## config.mk

```make
export PLATFORM = asap7
export DESIGN_NAME = dreg_bank_flat
export DESIGN_NICKNAME = d
export VERILOG_FILES = /design/src/rtl/dreg_bank_pkg.sv /design/src/rtl/dreg_bank_if.sv /design/src/rtl/dreg_bank_cell.sv /design/src/rtl/dreg_bank.sv /design/src/flat_wrapper.sv
export SDC_FILE = /design/constraint.sdc
export NUM_CORES = 1
export LEC_CHECK = 0
export BUFFER_PORTS_ARGS = -buffer_cell BUFx2_ASAP7_75t_R
export CAP_MARGIN = 20
export CORE_MARGIN = 1.2
export CORE_UTILIZATION = 54
export CORNER = TC
export DETAILED_ROUTE_END_ITERATION = 16
export PLACE_DENSITY = 0.86
export SLEW_MARGIN = 40
export SYNTH_ARGS = -nofsm -noshare
export SYNTH_HDL_FRONTEND = slang
export SYNTH_SLANG_ARGS = --single-unit
```

## constraint.sdc

```tcl
# times in ps, capacitances in fF
create_clock -name clk -period 560 [get_ports clk]
set_clock_uncertainty 5 [all_clocks]
set_input_delay 84 -clock clk [delete_from_list [all_inputs] [get_ports clk]]
set_output_delay 84 -clock clk [all_outputs]
set_load 10 [all_outputs]
```

## src/rtl/dreg_bank_pkg.sv

```systemverilog
// dreg_bank shared constants and helpers.
// Default geometry and the select-width function.
package dreg_bank_pkg;

  localparam int DEF_WIDTH     = 8;
  localparam int DEF_CHANNELS  = 4;
  localparam int DEF_RESET_VAL = 0;

  // select width for n channels, never below 1
  function automatic int sel_w(input int n);
    return (n < 2) ? 1 : $clog2(n);
  endfunction

endpackage

```

## src/rtl/dreg_bank_if.sv

```systemverilog
// dreg_bank bus: write/clear/read controls and outputs.
// DREG_BANK_PARITY_EN adds par_err.
interface dreg_bank_if
  import dreg_bank_pkg::*;
#(
  parameter int WIDTH    = DEF_WIDTH,
  parameter int CHANNELS = DEF_CHANNELS
);

  localparam int SW = sel_w(CHANNELS);

  logic                      en;
  logic [SW-1:0]             sel;
  logic [WIDTH-1:0]          data;
  logic                      clr_ch;
  logic                      hold;
  logic                      rd_en;
  logic [SW-1:0]             rd_sel;
  logic [CHANNELS*WIDTH-1:0] q;
  logic [CHANNELS*WIDTH-1:0] q_n;
  logic [CHANNELS-1:0]       valid;
  logic [WIDTH-1:0]          rd_data;
  logic                      rd_vld;
  logic                      sel_err;
`ifdef DREG_BANK_PARITY_EN
  logic                      par_err;
`endif

  modport master (
    output en, sel, data, clr_ch, hold,
    output rd_en, rd_sel,
    input  q, q_n, valid,
    input  rd_data, rd_vld, sel_err
`ifdef DREG_BANK_PARITY_EN
    , input par_err
`endif
  );

  modport slave (
    input  en, sel, data, clr_ch, hold,
    input  rd_en, rd_sel,
    output q, q_n, valid,
    output rd_data, rd_vld, sel_err
`ifdef DREG_BANK_PARITY_EN
    , output par_err
`endif
  );

endinterface

```

## src/rtl/dreg_bank_cell.sv

```systemverilog
// dreg_cell: one channel of value, valid, optional parity.
// DREG_BANK_PARITY_EN stores an even-parity bit per channel.
module dreg_cell #(
  parameter int               WIDTH     = 8,
  parameter logic [WIDTH-1:0] RESET_VAL = '0
) (
  input  logic             clk,
  input  logic             reset,
  input  logic             hold_i,
  input  logic             ld_i,
  input  logic             clr_i,
  input  logic [WIDTH-1:0] d_i,
`ifdef DREG_BANK_PARITY_EN
  output logic             par_o,
`endif
  output logic [WIDTH-1:0] val_o,
  output logic             vld_o
);

  logic [WIDTH-1:0] val_q;
  logic             vld_q;
`ifdef DREG_BANK_PARITY_EN
  logic             par_q;
`endif

  // clear beats load; hold freezes both
  always_ff @(posedge clk) begin
    if (reset) begin
      val_q <= RESET_VAL;
      vld_q <= 1'b0;
`ifdef DREG_BANK_PARITY_EN
      par_q <= ^RESET_VAL;
`endif
    end else if (!hold_i) begin
      if (clr_i) begin
        val_q <= RESET_VAL;
        vld_q <= 1'b0;
`ifdef DREG_BANK_PARITY_EN
        par_q <= ^RESET_VAL;
`endif
      end else if (ld_i) begin
        val_q <= d_i;
        vld_q <= 1'b1;
`ifdef DREG_BANK_PARITY_EN
        par_q <= ^d_i;
`endif
      end
    end
  end

  assign val_o = val_q;
  assign vld_o = vld_q;
`ifdef DREG_BANK_PARITY_EN
  assign par_o = par_q;
`endif

endmodule

```

## src/rtl/dreg_bank.sv

```systemverilog
// dreg_bank: CHANNELS x WIDTH register bank, one read port.
// DREG_BANK_PARITY_EN enables per-channel parity and par_err.
module dreg_bank
  import dreg_bank_pkg::*;
#(
  parameter int               WIDTH     = DEF_WIDTH,
  parameter int               CHANNELS  = DEF_CHANNELS,
  parameter logic [WIDTH-1:0] RESET_VAL = WIDTH'(DEF_RESET_VAL)
) (
  input  logic       clk,
  input  logic       reset,
  dreg_bank_if.slave bus
);

  localparam int            SW  = sel_w(CHANNELS);
  localparam logic [SW:0]   NCH = (SW+1)'(CHANNELS);

  logic                      sel_ok;
  logic                      rd_ok;
  logic [WIDTH-1:0]          val [CHANNELS];
  logic [CHANNELS-1:0]       vld;
  logic [CHANNELS*WIDTH-1:0] q_flat;
`ifdef DREG_BANK_PARITY_EN
  logic [CHANNELS-1:0]       par;
  logic                      par_err_d, par_err_q;
`endif

  logic [WIDTH-1:0] rd_data_d, rd_data_q;
  logic             rd_vld_d, rd_vld_q;
  logic             sel_err_d, sel_err_q;

  assign sel_ok = {1'b0, bus.sel} < NCH;
  assign rd_ok  = {1'b0, bus.rd_sel} < NCH;

  for (genvar i = 0; i < CHANNELS; i++) begin : g_cell
    logic hit;
    assign hit = sel_ok && (bus.sel == SW'(i));
    dreg_cell #(
      .WIDTH     (WIDTH),
      .RESET_VAL (RESET_VAL)
    ) u_cell (
      .clk    (clk),
      .reset  (reset),
      .hold_i (bus.hold),
      .ld_i   (bus.en && hit),
      .clr_i  (bus.clr_ch && hit),
      .d_i    (bus.data),
`ifdef DREG_BANK_PARITY_EN
      .par_o  (par[i]),
`endif
      .val_o  (val[i]),
      .vld_o  (vld[i])
    );
    assign q_flat[i*WIDTH +: WIDTH] = val[i];
  end

  assign bus.q     = q_flat;
  assign bus.q_n   = ~q_flat;
  assign bus.valid = vld;

  // read mux samples pre-write values; errors flag bad selects
  always_comb begin
    rd_data_d = rd_data_q;
    rd_vld_d  = bus.rd_en && rd_ok;
    sel_err_d = ((bus.en || bus.clr_ch) && !sel_ok)
             || (bus.rd_en && !rd_ok);
    if (rd_vld_d) rd_data_d = val[bus.rd_sel];
`ifdef DREG_BANK_PARITY_EN
    par_err_d = 1'b0;
    if (rd_vld_d)
      par_err_d = (^val[bus.rd_sel]) != par[bus.rd_sel];
`endif
  end

  // registered read port and error pulses
  always_ff @(posedge clk) begin
    if (reset) begin
      rd_data_q <= '0;
      rd_vld_q  <= 1'b0;
      sel_err_q <= 1'b0;
`ifdef DREG_BANK_PARITY_EN
      par_err_q <= 1'b0;
`endif
    end else begin
      rd_data_q <= rd_data_d;
      rd_vld_q  <= rd_vld_d;
      sel_err_q <= sel_err_d;
`ifdef DREG_BANK_PARITY_EN
      par_err_q <= par_err_d;
`endif
    end
  end

  assign bus.rd_data = rd_data_q;
  assign bus.rd_vld  = rd_vld_q;
  assign bus.sel_err = sel_err_q;
`ifdef DREG_BANK_PARITY_EN
  assign bus.par_err = par_err_q;
`endif

endmodule

```

## src/flat_wrapper.sv

```systemverilog
// flat-port wrapper written by rule: the top's interface ports become plain ports
module dreg_bank_flat import dreg_bank_pkg::*;
#(
  parameter int               WIDTH     = DEF_WIDTH,
  parameter int               CHANNELS  = DEF_CHANNELS,
  parameter logic [WIDTH-1:0] RESET_VAL = WIDTH'(DEF_RESET_VAL)
)
  (clk, reset, bus_en, bus_sel, bus_data, bus_clr_ch, bus_hold, bus_rd_en, bus_rd_sel, bus_q, bus_q_n, bus_valid, bus_rd_data, bus_rd_vld, bus_sel_err);
  dreg_bank_if #(.WIDTH(WIDTH), .CHANNELS(CHANNELS)) bus_i ();
  input  logic clk;
  input  logic reset;
  input wire logic [$bits(bus_i.en)-1:0] bus_en;
  input wire logic [$bits(bus_i.sel)-1:0] bus_sel;
  input wire logic [$bits(bus_i.data)-1:0] bus_data;
  input wire logic [$bits(bus_i.clr_ch)-1:0] bus_clr_ch;
  input wire logic [$bits(bus_i.hold)-1:0] bus_hold;
  input wire logic [$bits(bus_i.rd_en)-1:0] bus_rd_en;
  input wire logic [$bits(bus_i.rd_sel)-1:0] bus_rd_sel;
  output wire logic [$bits(bus_i.q)-1:0] bus_q;
  output wire logic [$bits(bus_i.q_n)-1:0] bus_q_n;
  output wire logic [$bits(bus_i.valid)-1:0] bus_valid;
  output wire logic [$bits(bus_i.rd_data)-1:0] bus_rd_data;
  output wire logic [$bits(bus_i.rd_vld)-1:0] bus_rd_vld;
  output wire logic [$bits(bus_i.sel_err)-1:0] bus_sel_err;
  assign bus_i.en = bus_en;
  assign bus_i.sel = bus_sel;
  assign bus_i.data = bus_data;
  assign bus_i.clr_ch = bus_clr_ch;
  assign bus_i.hold = bus_hold;
  assign bus_i.rd_en = bus_rd_en;
  assign bus_i.rd_sel = bus_rd_sel;
  assign bus_q = bus_i.q;
  assign bus_q_n = bus_i.q_n;
  assign bus_valid = bus_i.valid;
  assign bus_rd_data = bus_i.rd_data;
  assign bus_rd_vld = bus_i.rd_vld;
  assign bus_sel_err = bus_i.sel_err;
  dreg_bank #(.WIDTH(WIDTH), .CHANNELS(CHANNELS), .RESET_VAL(RESET_VAL)) u_core (.clk(clk), .reset(reset), .bus(bus_i));
endmodule
```

==> flow_summary.ini <==
[power_and_ir_drop]
p_per_area_nw_per_um2 = 5130
power_leakage_nw = 39.1
vdd.ir_drop.worst_v = 0.00161
internal-power_mw = 0.143
sw_frac_of_total = 0.313
clkPwrFrac = 0.305
power_frac_comb = 0.213
switching_power_mw = 0.0651
sequentialPowerShare = 0.482

[setup_path]
crit_path_end_kind = primary output
crit_path_cell_trace = INVx1 -> BUFx2
worstPathRequired_ps = 471
cp_slowest_stage_delay_ps = 67
critPathKind = reg2out
path_buf_inv = 2
crit_fanout = 3
worstPathArrival_ps = 185
startpoint_type = register
slowest_stage = DFFHQNx1
crit_family = flip-flops

[synthesis]
syn_nets = 299
syn_inst = 281
netlist_area_um2 = 33.0
yosysUniqueCellTypes = 24
ys_ff_latch = 45
seq_area_frac_synth = 0.398
yosysWarnings = 1
synth_area_per_cell_um2 = 0.117

[routing]
wl_um = 766
first_iter_violations = 45
route.detailed.drc = 0
wl_m4_um = 88
via_count = 2655
via_per_inst = 6.32
postRouteAntennaNets = 0
avgRoutedWirePerCell_um = 1.82
m2_length_um = 251
firstDrtPassIters = 3
route.m3.wl_um = 371

[min_path]
hold_path.class = in2reg

[clock_tree]
post-cts-setup-buffers = 0
cts_buffer_depth = 2
cts_tree = built
ctsHoldBuffers = 0
cts_made_buffers = 5
clock_latency_ps = 58
clkSlewWorstSetupHoldPaths_ps = 45
cts.sinks = 45
ctsResizeCount = 0
root_buffer = BUFx2
htreeDepth = 2

[finish]
stdcell_count = 420
fin_nets = 381
layout-drive-gt1-share = 0.418
n_fill_cell = 313
diodes = 0
final_core_util = 0.694
syn2layout_area_growth_pct = 22.7

[placed_design]
place_congestion = 0.548
placed_cells = 412
portBuffers = 94
dp_hpwl_um = 596

[grt]
grt_pass1_vias = 2555
grt_usage = 0.0916
grt_overflow_total = 0
grt_max_degree = 37
grt_pass1_wl_um = 1200

[timing]
fin_crit_ps = 274
rsz0062_at_grt = no
slew_viol_final = 0
setup_violations = 0
worst_slew_pin_slew_ps = 159
finalCritPeriodShare = 0.489
fin_tns_setup_ps = 0
max_slew_margin = 0.502
max_freq_mhz = 3650
hold_viol = 0
holdWs_ps = 38.0

[die]
core-area_um2 = 58.4
rows = 28
fp.dieArea_um2 = 104
start_util = 0.565
die_width_um = 10.2
io_pins = 96
die_h_um = 10.2

[job]
cap_violations = 0

[outcome]
status = completed
[area by class of cell]
class	count	area (um^2)	share of cell area
well taps	56	1.63	0.0403
flip-flops and latches	45	13.1	0.324
clock inverters	1	0.0729	0.00180
inverters	60	2.68	0.0663
tie cells	1	0.0437	0.00108
clock buffers	7	0.919	0.0227
multi-input cells	156	15.2	0.375
repair buffers	94	6.85	0.169
[layer usage]
metal / up-vias / GRT usage / part of all wire
M3: 185 / 0.187 / 0.48
M6: 0 / 0 / 0
M4: 60 / 0.0354 / 0.11
M5: 0 / 0.0414 / 0.070
M1: 1057 / - / -
M7: - / 0 / 0
M2: 1353 / 0.183 / 0.33
[registers in the layout, indices dropped and copies added, names as in the netlist]
signal and count:
u_core.g_cell.u_cell.vld_o 4, u_core.bus.rd_data 8, u_core.g_cell.u_cell.val_o 32, u_core.bus.rd_vld 1
[kinds of logic (layout without fill, tap and decap cells)]
kind of cell / after synthesis / after routing / synth area share
AND/OR/NAND/NOR: 104 / 104 / 0.279
flip-flops: 45 / 45 / 0.398
other: 1 / 1 / 0.00133
AO/OA/AOI/OAI: 52 / 52 / 0.180
buffers and inverters: 79 / 162 / 0.141
[final timing paths]
check                                   startpoint                             to  slack (ps)  cells after the start
hold reg to reg      u_core.g_cell[3].u_cell.vld_o  u_core.g_cell[3].u_cell.vld_o          58                      2
setup reg to reg  u_core.g_cell[1].u_cell.val_o[1]          u_core.bus.rd_data[1]         359                      4
hold / removal                           bus_rd_en              u_core.bus.rd_vld          38                      2
setup / recovery  u_core.g_cell[0].u_cell.val_o[7]                       bus_q[7]         286                      2
[synthesized netlist by cell type]
cell type | instances | area share
OA211x2 | 2 | 0.0071
NAND2x1 | 2 | 0.0053
AND4x2 | 2 | 0.0071
BUFx12f | 2 | 0.016
DFFHQNx1 | 45 | 0.40
AND4x1 | 1 | 0.0031
OAI21x1 | 18 | 0.064
BUFx4f | 1 | 0.0035
INVx1 | 58 | 0.077
NOR2x1 | 26 | 0.069
BUFx6f | 2 | 0.0088
OA21x2 | 8 | 0.025
AND2x2 | 18 | 0.048
BUFx2 | 13 | 0.029
INVx4 | 1 | 0.0027
AND3x1 | 16 | 0.042
BUFx4 | 1 | 0.0031
OR3x1 | 26 | 0.069
OR2x2 | 10 | 0.027
OR4x1 | 3 | 0.0093
TIELOx1 | 1 | 0.0013
AO222x2 | 8 | 0.042
INVx2 | 1 | 0.0018
AO21x1 | 16 | 0.042
[cells in the final DEF (no fill, tap or decap), drive strengths merged]
cell type  synthesis  routed
OAI21             18      18
INV               60      61
OA211              2       2
NOR2              26      26
AND4               3       3
TIELO              1       1
OR4                3       3
AND3              16      16
OR2               10      10
OA21               8       8
DFFHQN            45      45
AND2              18      18
AO222              8       8
BUF               19     101
AO21              16      16
NAND2              2       2
OR3               26      26
[power groups by stage]
stage          Combinational, mW  Clock [mW]  Sequential (mW)
2_1_floorplan             0.0328           0            0.108
3_3_place_gp              0.0439           0            0.104
3_5_place_dp              0.0442           0            0.105
4_1_cts                   0.0443      0.0627            0.100
5_1_grt                   0.0457      0.0654            0.100
6_report                  0.0442      0.0634            0.100
[per-stage QoR]
stage	power, mW	setup WS [ps]	instance area, um^2
after floorplan	0.141	302	33.0
after global placement	0.148	234	39.5
after detailed placement	0.149	229	39.5
after CTS	0.207	287	40.5
after global routing	0.211	278	40.5
final	0.208	286	40.5
Note: power is estimated with default switching activity, not from simulation.
